### config.mk
export PLATFORM = ihp-sg13g2
export DESIGN_NAME = quantum_ecc_encoder
export DESIGN_NICKNAME = d
export VERILOG_FILES = /design/src/rtl/quantum_ecc_encoder.sv
export SDC_FILE = /design/constraint.sdc
export NUM_CORES = 1
export LEC_CHECK = 0
export ABC_AREA = 1
export BUFFER_PORTS_ARGS = -buffer_cell sg13g2_buf_2
export CORE_MARGIN = 17
export CORE_UTILIZATION = 40
export CTS_CLUSTER_DIAMETER = 120
export DETAILED_ROUTE_END_ITERATION = 6
export PLACE_DENSITY = 0.73
export SYNTH_ARGS = -nofsm -noshare
export SYNTH_HDL_FRONTEND = slang
export SYNTH_SLANG_ARGS = --single-unit
### constraint.sdc
create_clock -name clk -period 2.5 [get_ports clk]
set_input_delay 0.125 -clock clk [delete_from_list [all_inputs] [get_ports clk]]
set_output_delay 0.125 -clock clk [all_outputs]
set_load 0.05 [all_outputs]
### src/rtl/quantum_ecc_encoder.sv
// Pair-repetition encoder: each logical qubit b becomes the pair {b,b}, built
// serially one qubit per cycle, then presented with an error-injection mask.
module quantum_ecc_encoder #(
  parameter int MAX_QUBITS = 8,
  parameter int STATE_W    = 2 * MAX_QUBITS
) (
  input  logic                  clk,
  input  logic                  rst,
  input  logic                  in_valid,
  output logic                  in_ready,
  input  logic [MAX_QUBITS-1:0] logical_bits,
  input  logic [3:0]            qubit_count,
  input  logic [STATE_W-1:0]    inject_mask,
  output logic                  out_valid,
  input  logic                  out_ready,
  output logic [STATE_W-1:0]    encoded_state,
  output logic [3:0]            encoded_qubits,
  output logic                  error,
  output logic [31:0]           encode_count,
  output logic [31:0]           reject_count
);

  localparam int IDX_W = $clog2(MAX_QUBITS);

  typedef enum logic [1:0] {IDLE, ENCODE, OUTPUT} state_t;

  state_t                state_q, state_d;
  logic [IDX_W-1:0]      idx_q, idx_d;
  logic [MAX_QUBITS-1:0] bits_q, bits_d;
  logic [3:0]            cnt_q, cnt_d;
  logic [STATE_W-1:0]    mask_q, mask_d;
  logic [STATE_W-1:0]    work_q, work_d;
  logic [STATE_W-1:0]    enc_state_q, enc_state_d;
  logic [3:0]            enc_qubits_q, enc_qubits_d;
  logic                  out_valid_q, out_valid_d;
  logic                  error_q, error_d;
  logic [31:0]           encode_count_q, encode_count_d;
  logic [31:0]           reject_count_q, reject_count_d;

  logic                  accept, bad_count, req_ok, req_bad, last, hs;
  logic [3:0]            idx_ext;
  logic [STATE_W-1:0]    work_next;

  assign accept    = in_valid && (state_q == IDLE);
  assign bad_count = (qubit_count == 4'd0) || (qubit_count > 4'(MAX_QUBITS));
  assign req_ok    = accept && !bad_count;
  assign req_bad   = accept && bad_count;
  assign idx_ext   = 4'(idx_q);
  assign last      = (state_q == ENCODE) && (idx_ext == (cnt_q - 4'd1));
  assign hs        = out_valid_q && out_ready;

  // State register
  always_ff @(posedge clk or posedge rst) begin
    if (rst) state_q <= IDLE;
    else     state_q <= state_d;
  end

  // Next-state logic
  always_comb begin
    state_d = state_q;
    case (state_q)
      IDLE:    if (req_ok) state_d = ENCODE;
      ENCODE:  if (last)   state_d = OUTPUT;
      OUTPUT:  if (hs)     state_d = IDLE;
      default:             state_d = IDLE;
    endcase
  end

  // Datapath and counter next values
  always_comb begin
    work_next = work_q;
    work_next[{idx_q, 1'b0} +: 2] = {2{bits_q[idx_q]}};

    idx_d          = idx_q;
    bits_d         = bits_q;
    cnt_d          = cnt_q;
    mask_d         = mask_q;
    work_d         = work_q;
    enc_state_d    = enc_state_q;
    enc_qubits_d   = enc_qubits_q;
    out_valid_d    = out_valid_q;
    encode_count_d = encode_count_q;
    reject_count_d = reject_count_q;
    error_d        = req_bad;

    if (req_bad) reject_count_d = reject_count_q + 32'd1;

    if (req_ok) begin
      bits_d = logical_bits;
      cnt_d  = qubit_count;
      mask_d = inject_mask;
      work_d = '0;
      idx_d  = '0;
    end

    if (state_q == ENCODE) begin
      work_d = work_next;
      idx_d  = idx_q + 1'b1;
      // Pairs above the count were cleared on accept, so the mask alone lands there.
      if (last) begin
        enc_state_d  = work_next ^ mask_q;
        enc_qubits_d = cnt_q;
        out_valid_d  = 1'b1;
      end
    end

    if (hs) begin
      out_valid_d    = 1'b0;
      encode_count_d = encode_count_q + 32'd1;
    end
  end

  always_ff @(posedge clk or posedge rst) begin
    if (rst) begin
      idx_q          <= '0;
      bits_q         <= '0;
      cnt_q          <= '0;
      mask_q         <= '0;
      work_q         <= '0;
      enc_state_q    <= '0;
      enc_qubits_q   <= '0;
      out_valid_q    <= 1'b0;
      error_q        <= 1'b0;
      encode_count_q <= '0;
      reject_count_q <= '0;
    end else begin
      idx_q          <= idx_d;
      bits_q         <= bits_d;
      cnt_q          <= cnt_d;
      mask_q         <= mask_d;
      work_q         <= work_d;
      enc_state_q    <= enc_state_d;
      enc_qubits_q   <= enc_qubits_d;
      out_valid_q    <= out_valid_d;
      error_q        <= error_d;
      encode_count_q <= encode_count_d;
      reject_count_q <= reject_count_d;
    end
  end

  // Output logic
  always_comb begin
    in_ready       = (state_q == IDLE);
    out_valid      = out_valid_q;
    encoded_state  = enc_state_q;
    encoded_qubits = enc_qubits_q;
    error          = error_q;
    encode_count   = encode_count_q;
    reject_count   = reject_count_q;
  end

endmodule

==> impl_metrics.toml, run 1 <==
[setup_path]
cp_slowest_cell = "dfrbpq_1"
rrSetupSlack_ns = 0.49
worstSetupStartpointType = "register"
path_common_cell = "nor3_2"
path_delay_family = "simple AND/OR/NAND/NOR gates"
end_kind = "register"
crit_chain = "nand2_2 -> nor2_2 -> nand3_1 -> nor3_2 -> nand4_1 -> nor3_2 -> nand4_1 -> nor3_2 -> nand3_1 -> nor2_1 -> xnor2_1"
critPathMaxFanout = 5
cp_num_buf_inv = 0
cp.depth = 11
cp.arrival_ns = 2.25
timing.rr.start = "encode_count[0]$_DFFE_PP0P_"
cp.required_ns = 2.74
crit_path_end = "encode_count[29]$_DFFE_PP0P_"
startpoint = "encode_count[0]$_DFFE_PP0P_"
reg2reg_depth = 11
criticalPathCategory = "reg2reg"
cpPeakStageDelay_ns = 0.23
r2r-end = "encode_count[29]$_DFFE_PP0P_"

[pwr]
netSwitchingPower_uw = 2130
leakage_uw = 0.905
p_comb_share_pct = 21.2
switching_share_pct = 25.4
total_power_uw = 8390
p_seq_share_pct = 47.0
p_per_area_mw_per_mm2 = 596
peakVddDrop_v = 0.00856
clkPwrFrac_pct = 31.8
p_int_uw = 6260

[sta]
period_share_pct = 80.2
drv_fanout = 1
worst_pin_slew_ns = 0.334
fin_ws_ns = 0.494
finalHoldViolations = 0
slew_headroom_pct = 86.7
hold_ws_ns = 0.0310
rsz0062_at_grt = "false"
slew_violations = 0
finClkSkew_ns = 0.00800
fin_tns_setup_ns = 0
fmax_ghz = 0.498
setup_violations = 0
layout_min_cycle_time_ns = 2.01

[synth]
synth_top_area_cell = "dfrbpq_1"
ys.flop_type = "dfrbpq_1"
yosysSeqAreaShare_pct = 61.0
syn_inst = 577
yosysTopAreaCellShare_pct = 61.0
synth_seq_cells = 135
synth_most_common_cell = "dfrbpq_1"
syn-mean-instance-area_sq_um = 18.8
synthTopCellsByArea = "dfrbpq_1 (61%), xnor2_1 (7.8%), nand2_1 (4.0%)"
ys_warn_count = 1
synthTopCellsByCount = "dfrbpq_1 (135), inv_1 (61), nand2_1 (59)"
synth_nets = 609
syn-cell-area_sq_mm = 0.0108
yosysUniqueCellTypes = 25

[place]
io_buffers = 118
place.gp.congestion = 0.500
dp_hpwl_microns = 14400
dp_slack_ns = 0.501

[clock_tree]
htreeDepth = 5
cts_inserted_buffers = 49
clock-sinks = 135
clk_pin_slew_ns = 0.02
cts_resized = 0
cts_setup_buffers = 0
root_buffer = "buf_8"
clkLatencyLatePin_ns = 0.37
cts_tree = "built"
postCtsHoldBufs = 28
cts_max_path_buffers = 3

[final_layout]
nNetsFinal = 829
drive_above_1_share_pct = 22.9
areaGrowthSynthToFinish_pct = 29.9
final_util_pct = 52.8
seq_area_sq_mm = 0.00661
multi_input_area_sq_mm = 0.00376
final.fill_count = 1408
num_antenna_cells = 0

[grt]
grt_max_degree = 17
grt_usage_pct = 6.65
antenna_found_initial = 0
grt_pass1_vias = 4670
grt_pass1_wl_microns = 30200
grt_overflow_total = 0

[routing]
wl_per_cell_microns = 23.6
remaining_drc_errors = 0
ant_nets = 0
viasPerCell = 5.45
dr_wl_metal4_microns = 157
drt_first_pass_iters = 4
wl_microns = 18900
vias = 4368
drtIter0Drc = 96
wl_metal2_microns = 10300
wl_metal3_microns = 8490

[floorplanning]
fp.coreArea_sq_mm = 0.0267
rows = 43
initial_core_util_pct = 40.6
ios = 119
die_width_microns = 199
fp.dieArea_sq_mm = 0.0394
nWellTaps = 0
die_y_microns = 199

[run]
max_cap_viol_count = 0

[status]
outcome = "finished, violations left"
violations = "max-fanout violations"

[min_path]
hp-class = "in2async"
metal layers:
layer,share of wire (%),global-route usage [%]
Metal2,54,16.5
Metal3,45,10.7
Metal4,0.83,0
Metal5,0,0
state kept, by name, summed over array words and instances (netlist names):
name / cells
reject_count: 32
error: 1
state_q: 2
work_q: 16
encoded_state: 16
encode_count: 32
bits_q: 8
out_valid: 1
idx_q: 3
cnt_q: 4
encoded_qubits: 4
mask_q: 16
worst min path at each step:
stage / endpoint / slack, ns
3_3_place_gp: encode_count[31]$_DFFE_PP0P_ / 0.27
5_1_grt: reject_count[4]$_DFFE_PP0P_ / 0.02
2_1_floorplan: cnt_q[0]$_DFFE_PP0P_ / 0.24
6_report: reject_count[4]$_DFFE_PP0P_ / 0.03
4_1_cts: encode_count[18]$_DFFE_PP0P_ / 0.01
3_5_place_dp: reject_count[31]$_DFFE_PP0P_ / 0.27
power groups by stage:
stage | Combinational [uW] | Clock (uW) | Sequential, uW
floorplan | 921 | 0 | 4310
global placement | 1740 | 0 | 3970
detailed placement | 1760 | 0 | 3980
CTS | 1800 | 2690 | 3950
global route | 1950 | 2810 | 4000
finish | 1780 | 2660 | 3950
per-stage QoR:
| stage | instances | instance area (sq um) |
|---|---|---|
| after global placement | 718 | 12100 |
| after detailed placement | 718 | 12100 |
| final | 802 | 14100 |
| after global routing | 802 | 14100 |
| after CTS | 802 | 14100 |
| after floorplan | 577 | 10800 |
cells in the final DEF (no fill, tap or decap), drive strengths merged:
cell / instances
and2: 1
a21oi: 35
dfrbpq: 135
nor2b: 10
mux2: 23
a221oi: 1
nand4: 4
and3: 1
dlygate4sd3: 28
xnor2: 58
a22oi: 4
buf: 206
nand3b: 2
nand2b: 4
xor2: 12
o21ai: 43
nand2: 64
inv: 69
nor2: 59
nor3: 18
nand3: 21
nor4: 4
kinds of logic after synthesis:
kind of cell    synth area share, %
simple gates                   14.5
flops                          61.0
compound gates                 7.07
buf+inv                        4.20
xor+xnor                       9.38
mux                            3.85
cell type report:
class	count	share of cell area, %
clock buffers	49	10.7
multi-input cells	364	26.7
flip-flops and latches	135	47.0
repair buffers	185	12.9
clock inverters	7	0.271
inverters	62	2.42
Power figures use the tool's default switching activity.
==> run 2, diff against run 1 <==
ABC_AREA = 0   (was 1)
PLACE_DENSITY = 0.71   (was 0.73)
clock period = 2.1 ns   (was 2.5 ns; I/O delays follow)
==> run 2 against run 1 <==
Against the previous run: the run still ends with max-fanout violations unresolved; clock power increased by 20%; total power is 20% higher; non-clock buffer count rose by 2; final cell count shrank 11%; design area increased by 0.41%; sequential power grew 21%; combinational power grew 16%; die area is 0.61% higher; sequential share of layout area decreased by 0.19 points; synthesized cell count decreased by 15%.
==> impl_metrics.toml, run 2 <==
[status]
outcome = "finished, violations left"
violations = "max-fanout violations"

[setup_path]
crit_path_end = "reject_count[31]$_DFFE_PP0P_"
cp.arrival_ns = 1.81
path_delay_family = "simple AND/OR/NAND/NOR gates"
rrSetupSlack_ns = 0.54
reg2reg_depth = 6
crit_chain = "nand4_1 -> or4_1 -> nor4_2 -> buf_1 -> nand4_1 -> xnor2_1"
path_common_cell = "nand4_1"
cp.depth = 6
criticalPathCategory = "reg2reg"
cp_num_buf_inv = 1
end_kind = "register"
worstSetupStartpointType = "register"
r2r-end = "reject_count[31]$_DFFE_PP0P_"
cp.required_ns = 2.35
cpPeakStageDelay_ns = 0.29
critPathMaxFanout = 8
timing.rr.start = "reject_count[0]$_DFFE_PP0P_"
cp_slowest_cell = "or4_1"
startpoint = "reject_count[0]$_DFFE_PP0P_"

[routing]
top_layer_used = "Metal4"
dr_wl_metal4_microns = 263
viasPerCell = 5.94
wl_metal3_microns = 8950
ant_nets = 0
remaining_drc_errors = 0
wl_microns = 20000
wl_metal2_microns = 10800
drtIter0Drc = 192
vias = 4240
wl_per_cell_microns = 28.1
drt_first_pass_iters = 4

[pwr]
leakage_uw = 0.909
peakVddDrop_v = 0.00897
p_per_area_mw_per_mm2 = 712

[sta]
setup_violations = 0
finalHoldViolations = 0
slew_violations = 0
worst_pin_slew_ns = 0.324
drv_fanout = 1
fmax_ghz = 0.640
finClkSkew_ns = 0.0112
layout_min_cycle_time_ns = 1.56
period_share_pct = 74.4
fin_tns_setup_ns = 0
hold_ws_ns = 0.0477
slew_headroom_pct = 87.1
rsz0062_at_grt = "false"

[floorplanning]
ios = 119
initial_core_util_pct = 40.8
fp.dieArea_sq_mm = 0.0397
rows = 43
fp.coreArea_sq_mm = 0.0268
nWellTaps = 0
die_y_microns = 199
die_width_microns = 199

[clock_tree]
cts_inserted_buffers = 49
cts_max_path_buffers = 3
root_buffer = "buf_8"
clk_pin_slew_ns = 0.03
htreeDepth = 5
clkLatencyLatePin_ns = 0.37
cts_tree = "built"
postCtsHoldBufs = 29
cts_resized = 0
cts_setup_buffers = 0
clock-sinks = 135

[grt]
grt_usage_pct = 6.79
grt_pass1_vias = 4606
grt_overflow_total = 0
grt_max_degree = 17
antenna_found_initial = 0
grt_pass1_wl_microns = 31200

[synth]
syn-cell-area_sq_mm = 0.0109
synth_seq_cells = 135
syn_inst = 491
yosysUniqueCellTypes = 29
synthTopCellsByArea = "dfrbpq_1 (61%), mux2_1 (9.8%), xnor2_1 (6.9%)"
yosysSeqAreaShare_pct = 60.6
ys_warn_count = 1
synth_nets = 523
synthTopCellsByCount = "dfrbpq_1 (135), mux2_1 (59), xnor2_1 (52)"
yosysTopAreaCellShare_pct = 60.6
ys.flop_type = "dfrbpq_1"
syn-mean-instance-area_sq_um = 22.2
synth_most_common_cell = "dfrbpq_1"
synth_top_area_cell = "dfrbpq_1"

[run]
max_cap_viol_count = 0

[final_layout]
nNetsFinal = 741
fin_area_sq_mm = 0.0141
num_antenna_cells = 0
finalNonFillerCells = 714
mostFrequentLayoutCell = "dfrbpq_1"
drive_above_1_share_pct = 24.8
layout_common_cells = "dfrbpq_1 (135), buf_2 (122), mux2_1 (59)"
areaGrowthSynthToFinish_pct = 29.5

[place]
post_dp_cell_area_sq_mm = 0.0121
place.gp.congestion = 0.512
dp_hpwl_microns = 14800
io_buffers = 118
dp_cells = 629

[min_path]
hp-class = "in2reg"
[run 2: stage by stage]
step           util [%]  setup WS (ns)  power (uW)
4_1_cts            52.8          0.564       10100
2_1_floorplan         -          0.532        6260
3_5_place_dp       45.3          0.557        6860
3_3_place_gp       45.3          0.651        6800
5_1_grt            52.8          0.397       10500
6_report           52.8          0.537       10100
[run 2: where the power goes]
group / switching (uW) / internal (uW)
logic: 1150 / 924
clock network: 931 / 2260
registers: 347 / 4450
total: 2430 / 7630
[run 2: layout make-up]
cell class	instances	area [sq um]
fillers	1391	12600
multi-input cells	322	4060
flip-flops and latches	135	6610
inverters	14	78.0
clock buffers	49	1500
repair buffers	187	1840
clock inverters	7	38.1
[run 2: cell families after synthesis]
| kind of cell | Yosys count | synth area share, % |
|---|---|---|
| flops | 135 | 60.6 |
| buf+inv | 34 | 2.19 |
| xor+xnor | 84 | 11.2 |
| simple gates | 143 | 12.6 |
| compound gates | 36 | 3.62 |
| mux | 59 | 9.81 |
[run 2: worst min-delay path by stage]
stage	start	cells past startpoint	end	slack, ns
after floorplan	out_ready	2	out_valid$_DFFE_PP0P_	0.23
after global placement	reject_count[31]$_DFFE_PP0P_	1	reject_count[31]$_DFFE_PP0P_	0.27
after detailed placement	encode_count[31]$_DFFE_PP0P_	1	encode_count[31]$_DFFE_PP0P_	0.28
after CTS	in_valid	4	reject_count[4]$_DFFE_PP0P_	0.04
after global routing	in_valid	4	reject_count[4]$_DFFE_PP0P_	0.06
final	in_valid	4	reject_count[4]$_DFFE_PP0P_	0.05
[run 2: worst reg2reg max path: cells and delay by family, from the launching register on]
kind	cells	stage delay (ns)
XOR/XNOR	1	0.13
AND/OR/NAND/NOR	4	0.88
flip-flops	1	0.24
buffers and inverters	1	0.19
[run 2: routing by layer]
layer,vias up,global-route usage [%]
Metal3,44,10.8
Metal1,2246,-
Metal5,-,0
Metal2,1950,16.9
Metal4,0,0.112
==> run 3, diff against run 2 <==
clock period = 1.6 ns   (was 2.1 ns; I/O delays follow)
==> run 3 against run 2 <==
Against the previous run: the flow still finishes with violations (max-fanout violations); die area stayed put; flip-flop and latch count unchanged; sequential power is 31% higher; count of clock-buffer cells in the layout did not move; critical path type unchanged; design area rose by 0.67%; wire length up 2.9%; clock skew up 0.0029 ns; non-clock buffer count up 9; critical path depth stayed put; total power increased by 32%; utilization increased by 0.35 points; combinational power up 33%.
==> impl_metrics.toml, run 3 (same netlist as run 2, synthesis figures left out) <==
[status]
outcome = "finished, violations left"
violations = "max-fanout violations"

[setup_path]
cp_slowest_cell = "or4_1"
cpPeakStageDelay_ns = 0.26
cp_num_buf_inv = 1
end_kind = "register"
cp.arrival_ns = 1.71
cp.required_ns = 1.85
worstSetupStartpointType = "register"
path_common_cell = "nand4_1"
crit_chain = "nand4_1 -> or4_1 -> nor4_2 -> buf_1 -> nand4_1 -> xnor2_1"
criticalPathCategory = "reg2reg"
path_delay_family = "simple AND/OR/NAND/NOR gates"
critPathMaxFanout = 7

[pwr]
switching_share_pct = 24.1
leakage_uw = 0.903
p_seq_share_pct = 47.5
p_comb_share_pct = 20.8
p_per_area_mw_per_mm2 = 930
peakVddDrop_v = 0.00652
clkPwrFrac_pct = 31.7
netSwitchingPower_uw = 3190
p_int_uw = 10100

[sta]
period_share_pct = 91.3
slew_headroom_pct = 88.5
finalHoldViolations = 0
finClkSkew_ns = 0.0141
rsz0062_at_grt = "false"
slew_violations = 0
setup_violations = 0
fin_tns_setup_ns = 0
worst_pin_slew_ns = 0.290
drv_fanout = 1
fmax_ghz = 0.685
hold_ws_ns = 0.0257
layout_min_cycle_time_ns = 1.46

[grt]
grt_overflow_total = 0
grt_max_degree = 17
grt_usage_pct = 7.03
grt_pass1_wl_microns = 32100
antenna_found_initial = 0
grt_pass1_vias = 4648

[clock_tree]
clock-sinks = 135
cts_max_path_buffers = 3
cts_resized = 0
clk_pin_slew_ns = 0.02
htreeDepth = 5
cts_tree = "built"
cts_inserted_buffers = 49
root_buffer = "buf_8"
cts_setup_buffers = 0
clkLatencyLatePin_ns = 0.38

[final_layout]
drive_above_1_share_pct = 24.8
areaGrowthSynthToFinish_pct = 30.4
finalNonFillerCells = 723
nNetsFinal = 750
num_antenna_cells = 0
mostFrequentLayoutCell = "dfrbpq_1"
fin_area_sq_mm = 0.0142
final_util_pct = 53.2
layout_common_cells = "dfrbpq_1 (135), buf_2 (121), mux2_1 (59)"

[routing]
wl_metal2_microns = 11500
drtIter0Drc = 173
vias = 4286
dr_wl_metal4_microns = 119
remaining_drc_errors = 0
ant_nets = 0
drt_first_pass_iters = 4
viasPerCell = 5.93
wl_microns = 20600
wl_per_cell_microns = 28.5
wl_metal3_microns = 8990

[floorplanning]
ios = 119
rows = 43
fp.dieArea_sq_mm = 0.0397
die_width_microns = 199
initial_core_util_pct = 40.8
fp.coreArea_sq_mm = 0.0268
nWellTaps = 0
die_y_microns = 199

[place]
place.gp.congestion = 0.508
dp_hpwl_microns = 15400
io_buffers = 118
dp_cells = 638
post_dp_cell_area_sq_mm = 0.0122

[min_path]
hp-class = "in2reg"

[run]
max_cap_viol_count = 0
run 3: cell count changes in the layout (fill, tap and decap cells not counted), sizes merged:
| cell | delta |
|---|---|
| buf | +9 |
run 3: stage by stage:
step | setup slack, ns | power (uW)
4_1_cts | 0.102 | 13300
6_report | 0.139 | 13200
5_1_grt | 0.00457 | 13800
3_5_place_dp | 0.118 | 9050
2_1_floorplan | 0.0321 | 8220
3_3_place_gp | 0.157 | 8940
run 3: final cells by class:
class | count | area (sq um)
fillers | 1398 | 12500
flip-flops and latches | 135 | 6610
multi-input cells | 322 | 4060
repair buffers | 196 | 1940
clock buffers | 49 | 1500
inverters | 14 | 78.0
clock inverters | 7 | 38.1
run 3: power by group through the flow:
stage	registers [uW]	logic (uW)	clock network (uW)
floorplan	6750	1470	0
CTS	6290	2790	4240
global route	6370	2960	4430
finish	6280	2760	4200
detailed placement	6320	2720	0
global placement	6280	2660	0
run 3: repair_timing:
item | CTS | global route
setup endpoints to repair | 0 | 1
endpoints found under the hold margin | 32 | 0
hold buffers | 29 | 0
run 3: path summary, 6_finish.rpt:
path / startpoint / to / slack, ns / cells after the start
worst min-delay path: in_valid / reject_count[4]$_DFFE_PP0P_ / 0.03 / 4
max in group asynchronous: rst / reject_count[2]$_DFFE_PP0P_ / 1.05 / 5
min in group asynchronous: rst / encode_count[25]$_DFFE_PP0P_ / 0.09 / 3
worst max register to register: reject_count[1]$_DFFE_PP0P_ / reject_count[30]$_DFFE_PP0P_ / 0.14 / 6
worst min register to register: encode_count[31]$_DFFE_PP0P_ / encode_count[31]$_DFFE_PP0P_ / 0.28 / 1
worst max-delay path: reject_count[1]$_DFFE_PP0P_ / reject_count[30]$_DFFE_PP0P_ / 0.14 / 6
run 3: layer usage:
metal | vias to the layer above | GRT usage (%) | share of wire [%]
Metal1 | 2268 | - | -
Metal2 | 1984 | 17.8 | 56
Metal3 | 34 | 11.0 | 44
Metal4 | 0 | 0 | 0.58
Metal5 | - | 0 | 0
run 3: worst register-to-register path, stage by stage (launching register included):
cell	delay, ns
dfrbpq_1	0.22
nand4_1	0.16
or4_1	0.26
nor4_2	0.22
buf_1	0.20
nand4_1	0.16
xnor2_1	0.12
